## config.mk

```make
export PLATFORM = ihp-sg13g2
export DESIGN_NAME = bp_be_fe_replay_queue
export DESIGN_NICKNAME = d
export VERILOG_FILES = /design/src/rtl/bp_be_fe_replay_queue.sv
export SDC_FILE = /design/constraint.sdc
export NUM_CORES = 1
export LEC_CHECK = 0
export BUFFER_PORTS_ARGS = -buffer_cell sg13g2_buf_4
export CAP_MARGIN = 20
export CORE_AREA = 18 18 480 368
export DETAILED_ROUTE_END_ITERATION = 10
export DIE_AREA = 0 0 498 386
export PLACE_DENSITY = 0.76
export SKIP_CTS_REPAIR_TIMING = 1
export SLEW_MARGIN = 0
export SYNTH_ARGS = -nofsm -noshare
export SYNTH_HDL_FRONTEND = slang
export SYNTH_SLANG_ARGS = --single-unit
```

## constraint.sdc

```tcl
create_clock -name clk_i -period 2 [get_ports clk_i]
set_input_delay 0.2 -clock clk_i [delete_from_list [all_inputs] [get_ports clk_i]]
set_output_delay 0.2 -clock clk_i [all_outputs]
set_load 0.05 [all_outputs]
```

## src/rtl/bp_be_fe_replay_queue.sv

```systemverilog
// bp_be_fe_replay_queue: FE packet queue that keeps issued entries until commit so they can be replayed.
module bp_be_fe_replay_queue #(
  parameter int els_p   = 8,
  parameter int width_p = 128
) (
  input  logic                    clk_i,
  input  logic                    reset_n_i,
  input  logic [width_p-1:0]      fe_queue_i,
  input  logic                    fe_queue_v_i,
  output logic                    fe_queue_ready_o,
  output logic [width_p-1:0]      fe_queue_o,
  output logic                    fe_queue_v_o,
  input  logic                    fe_queue_yumi_i,
  input  logic                    clr_v_i,
  input  logic                    deq_v_i,
  input  logic                    roll_v_i,
  output logic [$clog2(els_p):0]  count_o
);
  localparam int lg_lp = $clog2(els_p);
  localparam int pw_lp = lg_lp + 1;
  logic [width_p-1:0] r_mem [els_p];
  logic [lg_lp:0] r_wptr, r_rptr, r_cptr;
  logic [lg_lp:0] w_wptr_n, w_rptr_n, w_cptr_n;
  logic w_full, w_enq, w_iss;
  assign w_full = (r_wptr[lg_lp-1:0] == r_cptr[lg_lp-1:0]) && (r_wptr[lg_lp] != r_cptr[lg_lp]);
  assign fe_queue_ready_o = ~w_full;
  assign fe_queue_v_o = r_rptr != r_wptr;
  assign fe_queue_o = r_mem[r_rptr[lg_lp-1:0]];
  assign count_o = r_wptr - r_cptr;
  assign w_enq = fe_queue_v_i & ~w_full & ~clr_v_i;
  assign w_iss = fe_queue_yumi_i & ~clr_v_i & ~roll_v_i;
  // rewinds land on the commit pointer after any same-cycle commit
  always_comb begin
    w_cptr_n = r_cptr + pw_lp'(deq_v_i);
    w_rptr_n = (clr_v_i | roll_v_i) ? w_cptr_n : r_rptr + pw_lp'(w_iss);
    w_wptr_n = clr_v_i ? w_cptr_n : r_wptr + pw_lp'(w_enq);
  end
  always_ff @(posedge clk_i or negedge reset_n_i) begin
    if (!reset_n_i) begin
      r_wptr <= '0;
      r_rptr <= '0;
      r_cptr <= '0;
    end else begin
      r_wptr <= w_wptr_n;
      r_rptr <= w_rptr_n;
      r_cptr <= w_cptr_n;
    end
  end
  always_ff @(posedge clk_i) begin
    if (w_enq) r_mem[r_wptr[lg_lp-1:0]] <= fe_queue_i;
  end
  a_yumi_v: assert property (@(posedge clk_i) disable iff (!reset_n_i) fe_queue_yumi_i |-> fe_queue_v_o);
  a_deq_issued: assert property (@(posedge clk_i) disable iff (!reset_n_i) deq_v_i |-> (r_cptr != r_rptr));
endmodule

```

; ---- After elaboration in Yosys (flattened, before gate mapping)
; Memory sizes are Yosys's and may differ from the RTL's.
; Cells that the tools add are included.
[op_classes]
bitwise = 8
n_addsub = 4
n_eq_ne = 3
n_mux = 4
reduce_logical = 1
[ops]
columns = op, count
row1 = $add 4x1->4, 3
row2 = $mux 4, 2
row3 = $and 1x1->1, 4
row4 = $ne 4x4->1, 1
row5 = $sub 4x4->4, 1
row6 = $eq 3x3->1, 1
row7 = $not 1->1, 3
row8 = $mux 1, 2
row9 = $logic_and 1x1->1, 1
row10 = $ne 1x1->1, 1
row11 = $or 1x1->1, 1
[word_totals]
out_inout_bits = 134
in_bits = 135
reg_bits = 12
mem_bits_rw = 1024
word_cells = 24
mem_count = 1
[mem_list]
columns = memory, depth, word_bits, rd, rd_clocked_by_memory_dff, write_ports, line_no
row1 = r_mem, 8, 128, 1, 0, 1, 21  ; logic [width_p-1:0] r_mem [els_p];

; ---- Logic depth before layout (Yosys ltp)
; Gate-level depths: netlist of run 1.
[depth]
depth_word = 7
ltp_mapped = 10
ltp_nobuf = 6

; ---- Worst setup path after synthesis of run 1
; Ideal clock, no wire load.
[synth_path]
kind = register -> output
start = reg r_rptr[2]
end = out fe_queue_v_o
slack_ns = 0.567
n_path_buf = 3
arrival_ns = 1.233
stages_incl_launch_ff = 6
required_time_ns = 1.800
cell_sequence = dfrbpq_1 -> buf_1 -> buf_4 -> buf_2 -> xnor2_1 -> nand4_1
[synth_between]
elab_chain_cells = 1
[synth_lines]
columns = item, line_no
row1 = from (decl), 22  ; logic [lg_lp:0] r_wptr, r_rptr, r_cptr;
row2 = from (signal assigned), 45  ; r_rptr <= w_rptr_n;
row3 = $ne 4x4->1, 27  ; assign fe_queue_v_o = r_rptr != r_wptr;
row4 = to (decl), 12  ; output logic fe_queue_v_o,
; Every way passes these cells.

; ---- Worst setup path after layout of run 1
[layout_path]
start = reg r_rptr[2]
end = out fe_queue_o[55]
[layout_between]
elab_chain_cells = 1
[layout_lines]
columns = item, line_no
row1 = $mem_v2 8x128, -
row2 = to (decl), 11  ; output logic [width_p-1:0] fe_queue_o,
; Every way passes these cells.

==> results_dict.tcl, run 1 <==
set metrics [dict create \
    status "complete, but fails checks" \
    violations "max-fanout violations" \
    worstMarginPinSlew_ns 0.365 \
    critPathKind "flop to primary output" \
    fp.dieW_um 498 \
    finalSetupViolations 0 \
    hold_violations 0 \
    ys_warn_count 1 \
    wirelength_mm 147 \
    peakVddDrop_uv 16900 \
    cts.sinks 1036 \
    clk_path_buf_depth 4 \
    nets 4607 \
    netlist-cell-type-count 27 \
    ant_nets 0 \
    synth_area_leader_cell "dfrbpq_1" \
    grt_usage_pct 9.64 \
    ys_top_cells_by_count "mux2_1 (1152), dfrbpq_1 (1036), mux4_1 (256)" \
    stdcell_count 4473 \
    cts_tree "done" \
    cts_buffers 179 \
    dieArea_mm2 0.192 \
    slew_viol_final 0 \
    min_period_over_period_pct 91.4 \
    viasPerCell 5.75 \
    p_per_area_mw_per_mm2 887 \
    metal3_usage_pct 16.4 \
    num_antenna_cells 0 \
    h-tree-depth 5 \
    period_needed_ns 1.83 \
    grt_remaining_overflow 0 \
    io_pins 269 \
    cp_max_fo 8 \
    root_buffer "buf_16" \
    drc_errors 0 \
    critPathLaunchType "flop" \
    critical-path-top-delay-family "buffers and inverters" \
    fillCellCount 6575 \
    yosysMostFrequentCell "mux2_1" \
    yosysSeqAreaShare_pct 58.0 \
    grt_max_degree 17 \
    first_pass_iters 4 \
    endpoint_kind "primary output" \
    cp_cell_sequence "buf_8, buf_8, buf_4, buf_8, mux4_1, mux2_1, buf_4" \
    num_tap_cells 0 \
    vias 25700 \
    crit_top_cell "buf_8" \
    rsz0062_at_grt "no" \
    placed_cells 4159 \
    max-slew-margin-rel_pct 85.4 \
    finClkSkew_ns 0.0149 \
    clkLatencyLatePin_ns 0.41 \
    slowest_delay_ns 0.24 \
    std_cell_rows 92 \
    grt_pass1_vias 28900 \
    antenna_found_initial 1 \
    grt_pass1_wl_mm 219 \
    ys.flop_type "dfrbpq_1" \
    drv_fanout 1 \
    syn-instance-count 2856 \
    synth_seq_cells 1036 \
    critPathArrivalTime_ns 1.63 \
    synth.avg_cell_area_um2 30.6 \
    hpwlAfterDp_mm 107 \
    drv_cap 0 \
    clk_pin_slew_ns 0.02 \
    synth_top_area_share_pct 58.0 \
    metal4_usage_pct 0 \
    place.gp.congestion 0.497 \
    drive_gt1_share_pct 14.5 \
    metal2_usage_pct 22.7 \
    wire_per_inst_um 32.8 \
    port_buffers 268 \
    slowest_stage "mux4_1" \
    worst_slack_ns 0.172 \
    place_ws_ns 0.312 \
    initial_utilization_pct 54.5 \
    synthTopCellsByArea "dfrbpq_1 (58%), mux2_1 (24%), mux4_1 (11%)" \
    drtIter0Drc 875 \
    leakagePower_uw 4.29 \
    fp.dieH_um 386 \
    max_freq_mhz 547 \
    grt-busiest-layer "Metal2" \
    cp.required_ns 1.80 \
    hold_path_class "input pin to flop" \
    core-area_mm2 0.161 \
    path_buf_inv 5 \
    area_growth_pct 22.9 \
    syn_area_mm2 0.0875 \
]
-- placed cells by master, fill, tap and decap left out, drive strengths merged, types with 2 or more instances in the layout --
cell         Yosys  final
mux2          1152   1152
dfrbpq        1036   1036
tiehi            1   1024
buf            334    795
mux4           256    256
dlygate4sd3      0    132
xnor2           15     15
nand2           10     10
nor2            10     10
xor2             7      7
a21oi            6      6
nand3            5      5
o21ai            4      4
inv              3      4
nand4            3      3
nand2b           3      3
nor2b            2      2
nor3             2      2
nor4             2      2
or4              2      2
-- power breakdown --
part / switching [uW] / internal (uW)
clock: 6390 / 13200
sequential: 3500 / 41800
combinational: 13500 / 17000
total: 23400 / 72000
-- layout make-up --
| cell class | count | area [um^2] | share of cell area [%] |
|---|---|---|---|
| clock buffer | 181 | 8210 | 7.64 |
| timing repair buffer | 746 | 9610 | 8.94 |
| inverter | 3 | 16.3 | 0.0152 |
| tie | 1024 | 7430 | 6.91 |
| multi-input combinational | 1482 | 31500 | 29.3 |
| clock inverter | 1 | 10.9 | 0.0101 |
| sequential | 1036 | 50800 | 47.2 |
-- state kept, by name (all words and copies together), names as in the netlist --
signal / count
r_mem: 1024
r_cptr: 4
r_rptr: 4
r_wptr: 4
-- worst min-delay path, cell delays in order --
cell     delay, ns
buf_4         0.06
nor2_1        0.12
a21oi_1       0.09
-- per-stage QoR --
stage               total power [uW]  util, %  setup TNS, ns  hold slack [ns]  area (um^2)
floorplan                      67100        -              0            0.297        94900
global placement               75500     60.4              0            0.308        96900
detailed placement             76000     60.4              0            0.309        96900
CTS                            95700     65.5          -3.67           -0.101       105000
global route                   98900     66.9              0           0.0385       108000
finish                         95400     66.9              0            0.121       108000
-- worst paths after layout --
check	from	endpoint	slack, ns	cells after the start
setup / recovery	r_rptr[2]	fe_queue_o[55]	0.17	7
hold / removal	roll_v_i	r_rptr[3]	0.12	3
min in group asynchronous	reset_n_i	r_cptr[0]	0.38	2
hold reg to reg	r_mem[1][87]	r_mem[1][87]	0.31	1
setup reg to reg	r_cptr[1]	r_mem[3][80]	0.30	7
max in group asynchronous	reset_n_i	r_rptr[2]	1.32	3
-- per-layer routing --
| metal | vias to the layer above | wire length (um) |
|---|---|---|
| Metal5 | - | 0 |
| Metal4 | 0 | 553 |
| Metal3 | 89 | 67900 |
| Metal2 | 11800 | 78100 |
| Metal1 | 13800 | - |
-- cells by family (layout without fill, tap and decap cells) --
| group | count (synthesis) | in the layout | synth area share [%] |
|---|---|---|---|
| AOI/OAI and AO/OA | 11 | 11 | 0.118 |
| xor gates and xnor gates | 22 | 22 | 0.365 |
| buffers and inverters | 337 | 931 | 5.97 |
| DFF | 1036 | 1036 | 58.0 |
| muxes | 1408 | 1408 | 35.1 |
| other | 1 | 1024 | 0.00830 |
| and+or+nand+nor | 41 | 41 | 0.450 |
(Power assumes the default switching activity.)
==> inputs of run 2 (changes only) <==
--- a/config.mk
+++ b/config.mk
@@ -10,7 +10,7 @@
 export CORE_AREA = 18 18 480 368
 export DETAILED_ROUTE_END_ITERATION = 10
 export DIE_AREA = 0 0 498 386
-export PLACE_DENSITY = 0.76
+export PLACE_DENSITY = 0.83
 export SKIP_CTS_REPAIR_TIMING = 1
 export SLEW_MARGIN = 0
 export SYNTH_ARGS = -nofsm -noshare
==> run 2 against run 1 <==
The flow still finishes with violations (max-fanout violations). Clock power barely moved. Maximum frequency rose by 0.62%. Die area did not move. Critical path type unchanged. Critical endpoint is now fe_queue_o[76].
==> results_dict.tcl, run 2 (synthesis gave the netlist of run 1 again) <==
set metrics [dict create \
    dieArea_mm2 0.192 \
    hpwlAfterDp_mm 109 \
    fp.dieH_um 386 \
    grt_max_degree 17 \
    cts_buffers 179 \
    cts.sinks 1036 \
    area_growth_pct 23.1 \
    vias 26200 \
    p_per_area_mw_per_mm2 890 \
    root_buffer "buf_16" \
    core-area_mm2 0.161 \
    cts_tree "done" \
    hold_violations 0 \
    slowest_delay_ns 0.27 \
    grt_remaining_overflow 0 \
    critical-path-top-delay-family "buffers and inverters" \
    first_pass_iters 5 \
    rr_startpoint "r_wptr[3]" \
    crit_start "r_rptr[2]" \
    endpoint_kind "primary output" \
    num_tap_cells 0 \
    drive_gt1_share_pct 14.4 \
    cp.depth 7 \
    min_period_over_period_pct 90.8 \
    fin_tns_setup_ns 0 \
    period_needed_ns 1.82 \
    slew_viol_final 0 \
    report.power.total_uw 95800 \
    io_pins 269 \
    leakagePower_uw 4.32 \
    layout_commonest_cell "mux2_1" \
    rr_worst_depth 8 \
    drv_cap 0 \
    ant_nets 0 \
    cp_cell_sequence "buf_16, buf_8, buf_2, buf_2, mux4_1, mux2_1, buf_4" \
    num_antenna_cells 0 \
    r2r-end "r_mem[4][122]" \
    path_buf_inv 5 \
    grt_pass1_wl_mm 223 \
    h-tree-depth 5 \
    fp.dieW_um 498 \
    final_cell_mix "mux2_1 (1152), dfrbpq_1 (1034), tiehi (1024)" \
    grt_usage_pct 9.82 \
    viasPerCell 5.85 \
    max-slew-margin-rel_pct 85.0 \
    critPathLaunchType "flop" \
    worstMarginPinSlew_ns 0.375 \
    rrSetupSlack_ns 0.20 \
    cp_max_fo 7 \
    drtIter0Drc 1139 \
    hold_path_class "input pin to flop" \
    initial_utilization_pct 54.5 \
    clk_pin_slew_ns 0.02 \
    port_buffers 268 \
    crit_top_cell "buf_2" \
    nets 4608 \
    grt_pass1_vias 28900 \
    finClkSkew_ns 0.0295 \
    clk_path_buf_depth 4 \
    std_cell_rows 92 \
    critPathCapture "fe_queue_o[76]" \
    slowest_stage "mux4_1" \
    drc_errors 0 \
    wirelength_mm 151 \
    status "complete, but fails checks" \
    placed_cells 4158 \
    critPathArrivalTime_ns 1.62 \
    drv_fanout 1 \
    wire_per_inst_um 33.6 \
    stdcell_count 4474 \
    clkLatencyLatePin_ns 0.43 \
    max_freq_mhz 551 \
    place.gp.congestion 0.506 \
    largest_reg_flops 1024 \
    peakVddDrop_uv 27900 \
    critPathKind "flop to primary output" \
    antenna_found_initial 1 \
    finalSetupViolations 0 \
    cp.required_ns 1.80 \
    violations "max-fanout violations" \
]
run 2: final cells by class:
| cell class | instances | area, um^2 |
|---|---|---|
| repair buffers | 747 | 9770 |
| flip-flops and latches | 1036 | 50800 |
| multi-input cells | 1482 | 31500 |
| tie cells | 1024 | 7430 |
| fillers | 6392 | 52900 |
| clock inverters | 1 | 10.9 |
| inverters | 3 | 16.3 |
| clock buffers | 181 | 8210 |
run 2: per-stage QoR:
stage          utilization [%]  worst slack (ns)  area, um^2  hold slack [ns]
2_1_floorplan                -             0.567       94900            0.297
3_3_place_gp              60.5             0.249       97200            0.308
3_5_place_dp              60.5             0.217       97200            0.309
4_1_cts                   65.6            -0.256      105000           -0.119
5_1_grt                   67.1          -0.00577      108000           0.0132
6_report                  67.1             0.184      108000            0.109
run 2: worst min-delay path by stage:
stage	startpoint	end	slack, ns	cells past startpoint
2_1_floorplan	reset_n_i	r_cptr[0]	0.30	0
3_3_place_gp	r_mem[2][49]	r_mem[2][49]	0.31	1
3_5_place_dp	r_mem[2][71]	r_mem[2][71]	0.31	1
4_1_cts	reset_n_i	r_cptr[0]	-0.12	1
5_1_grt	roll_v_i	r_rptr[2]	0.01	3
6_report	roll_v_i	r_rptr[3]	0.11	3
run 2: worst register-to-register path, stage by stage, from the launching register on:
cell	delay [ns]
dfrbpq_1	0.22
xor2_1	0.19
and4_1	0.30
nor2_2	0.07
nand2_1	0.18
buf_8	0.17
buf_2	0.14
buf_2	0.19
mux2_1	0.20
run 2: layer usage:
layer / vias to the layer above / wire, um / GRT usage (%)
Metal1: 13800 / - / -
Metal4: 0 / 1340 / 0.0737
Metal5: - / 0 / 0
Metal3: 206 / 66400 / 16.1
Metal2: 12100 / 82800 / 23.9
run 2: power by group:
| group | internal (uW) | switching [uW] |
|---|---|---|
| clock network | 13200 | 6390 |
| registers | 41800 | 3590 |
| logic | 17100 | 13700 |
| total | 72100 | 23700 |
==> inputs of run 3 (changes only) <==
--- a/config.mk
+++ b/config.mk
@@ -8,6 +8,7 @@
 export BUFFER_PORTS_ARGS = -buffer_cell sg13g2_buf_4
 export CAP_MARGIN = 20
 export CORE_AREA = 18 18 480 368
+export CTS_BUF_LIST = sg13g2_buf_8
 export DETAILED_ROUTE_END_ITERATION = 10
 export DIE_AREA = 0 0 498 386
 export PLACE_DENSITY = 0.83
==> run 3 against run 2 <==
The flow still finishes with violations (max-fanout violations). Total power decreased by 8.2%. Sequential power about the same. First-iteration DRC count decreased by 9.3%. Worst hold slack improved by 0.21 ns. Sequential share of layout area increased by 1.8 points. Core utilization decreased by 2.4 points. Via count decreased by 1.1%. Maximum frequency decreased by 2.1%. Design area decreased by 3.6%. Critical path type unchanged. Largest power group unchanged.
==> results_dict.tcl, run 3 (synthesis gave the netlist of run 1 again) <==
set metrics [dict create \
    port_buffers 268 \
    critical-path-top-delay-family "buffers and inverters" \
    min_period_over_period_pct 92.8 \
    core-area_mm2 0.161 \
    cts.sinks 1036 \
    h-tree-depth 5 \
    worst_slack_ns 0.144 \
    final_cell_mix "mux2_1 (1152), dfrbpq_1 (1034), tiehi (1024)" \
    nets 4609 \
    stdcell_count 4475 \
    viasPerCell 5.78 \
    p_per_area_mw_per_mm2 847 \
    hold_path_class "flop to flop" \
    route.metal3.wl_mm 65.9 \
    hold_violations 0 \
    cts_tree "done" \
    grt_usage_pct 9.57 \
    slew_viol_final 0 \
    fp.dieH_um 386 \
    critPathLaunchType "flop" \
    place_ws_ns 0.217 \
    grt_pass1_vias 28600 \
    max_freq_mhz 539 \
    drtIter0Drc 1033 \
    critPathArrivalTime_ns 1.66 \
    clk_pin_slew_ns 0.03 \
    fp.dieW_um 498 \
    grt_remaining_overflow 0 \
    largest_reg_flops 1024 \
    placed_cells 4158 \
    critPathKind "flop to primary output" \
    wire_per_inst_um 32.8 \
    drv_fanout 1 \
    period_needed_ns 1.86 \
    fin_tns_setup_ns 0 \
    peakVddDrop_uv 23800 \
    cp.required_ns 1.80 \
    area_growth_pct 18.7 \
    leakagePower_uw 4.42 \
    fin_util_pct 64.6 \
    drv_cap 0 \
    num_antenna_cells 0 \
    antenna_found_initial 1 \
    worstMarginPinSlew_ns 0.361 \
    initial_utilization_pct 54.5 \
    layout_commonest_cell "mux2_1" \
    place.gp.congestion 0.506 \
    wirelength_mm 147 \
    io_pins 269 \
    clk_path_buf_depth 4 \
    hpwlAfterDp_mm 109 \
    violations "max-fanout violations" \
    vias 25900 \
    fin_area_mm2 0.104 \
    finalSetupViolations 0 \
    drc_errors 0 \
    max-slew-margin-rel_pct 85.6 \
    root_buffer "buf_8" \
    path_buf_inv 5 \
    drive_gt1_share_pct 14.5 \
    grt_max_degree 17 \
    dieArea_mm2 0.192 \
    dr_wl_metal4_mm 1.25 \
    dpl-instance-area_mm2 0.0972 \
    clkLatencyLatePin_ns 0.46 \
    crit_top_cell "buf_4" \
    slowest_delay_ns 0.26 \
    num_tap_cells 0 \
    wl_metal2_mm 79.5 \
    fillCellCount 6776 \
    std_cell_rows 92 \
    cts_buffers 179 \
    status "complete, but fails checks" \
    slowest_stage "mux4_1" \
    cp_cell_sequence "buf_16, buf_4, buf_2, buf_8, mux4_1, mux2_1, buf_4" \
    cp_max_fo 8 \
    endpoint_kind "primary output" \
    ant_nets 0 \
    finClkSkew_ns 0.0203 \
    first_pass_iters 5 \
    grt_pass1_wl_mm 218 \
]
[run 3: layer usage]
metal	track usage (%)	part of all wire, %	vias up
Metal5	0	0	-
Metal4	0.0629	0.85	0
Metal3	16.0	45	170
Metal2	22.9	54	11900
Metal1	-	-	13800
[run 3: power breakdown]
group | total (uW) | internal (uW) | switching (uW)
logic | 30700 | 17100 | 13600
clock network | 11900 | 6680 | 5230
registers | 45300 | 41800 | 3530
[run 3: worst paths after layout]
| kind | startpoint | to | slack (ns) | cells after the start |
|---|---|---|---|---|
| min in group asynchronous | reset_n_i | r_cptr[1] | 0.37 | 2 |
| min reg2reg | r_mem[4][9] | r_mem[4][9] | 0.32 | 1 |
| max reg2reg | r_wptr[3] | r_mem[4][106] | 0.21 | 8 |
| min | r_mem[4][9] | r_mem[4][9] | 0.32 | 1 |
| max | r_rptr[2] | fe_queue_o[33] | 0.14 | 7 |
| max in group asynchronous | reset_n_i | r_rptr[1] | 1.37 | 3 |
[run 3: final cells by class]
type | instances | area [um^2] | share of cell area, %
flip-flops and latches | 1036 | 50800 | 48.9
multi-input cells | 1482 | 31500 | 30.3
repair buffers | 748 | 9830 | 9.47
tie cells | 1024 | 7430 | 7.16
clock buffers | 181 | 4270 | 4.11
inverters | 3 | 16.3 | 0.0157
clock inverters | 1 | 10.9 | 0.0105
[run 3: per-stage QoR]
stage                     hold WS, ns  total power [uW]
after global placement          0.308             75500
after floorplan                 0.297             67100
after detailed placement        0.309             76200
final                           0.316             87900
after global routing            0.242             91400
after CTS                      -0.127             88100
[run 3: worst register-to-register path, delay by kind of cell (launching register included)]
family | cells | stage delay (ns)
multiplexers | 1 | 0.22
XOR/XNOR | 1 | 0.19
AND/OR/NAND/NOR | 3 | 0.54
buffers and inverters | 3 | 0.48
flip-flops | 1 | 0.23
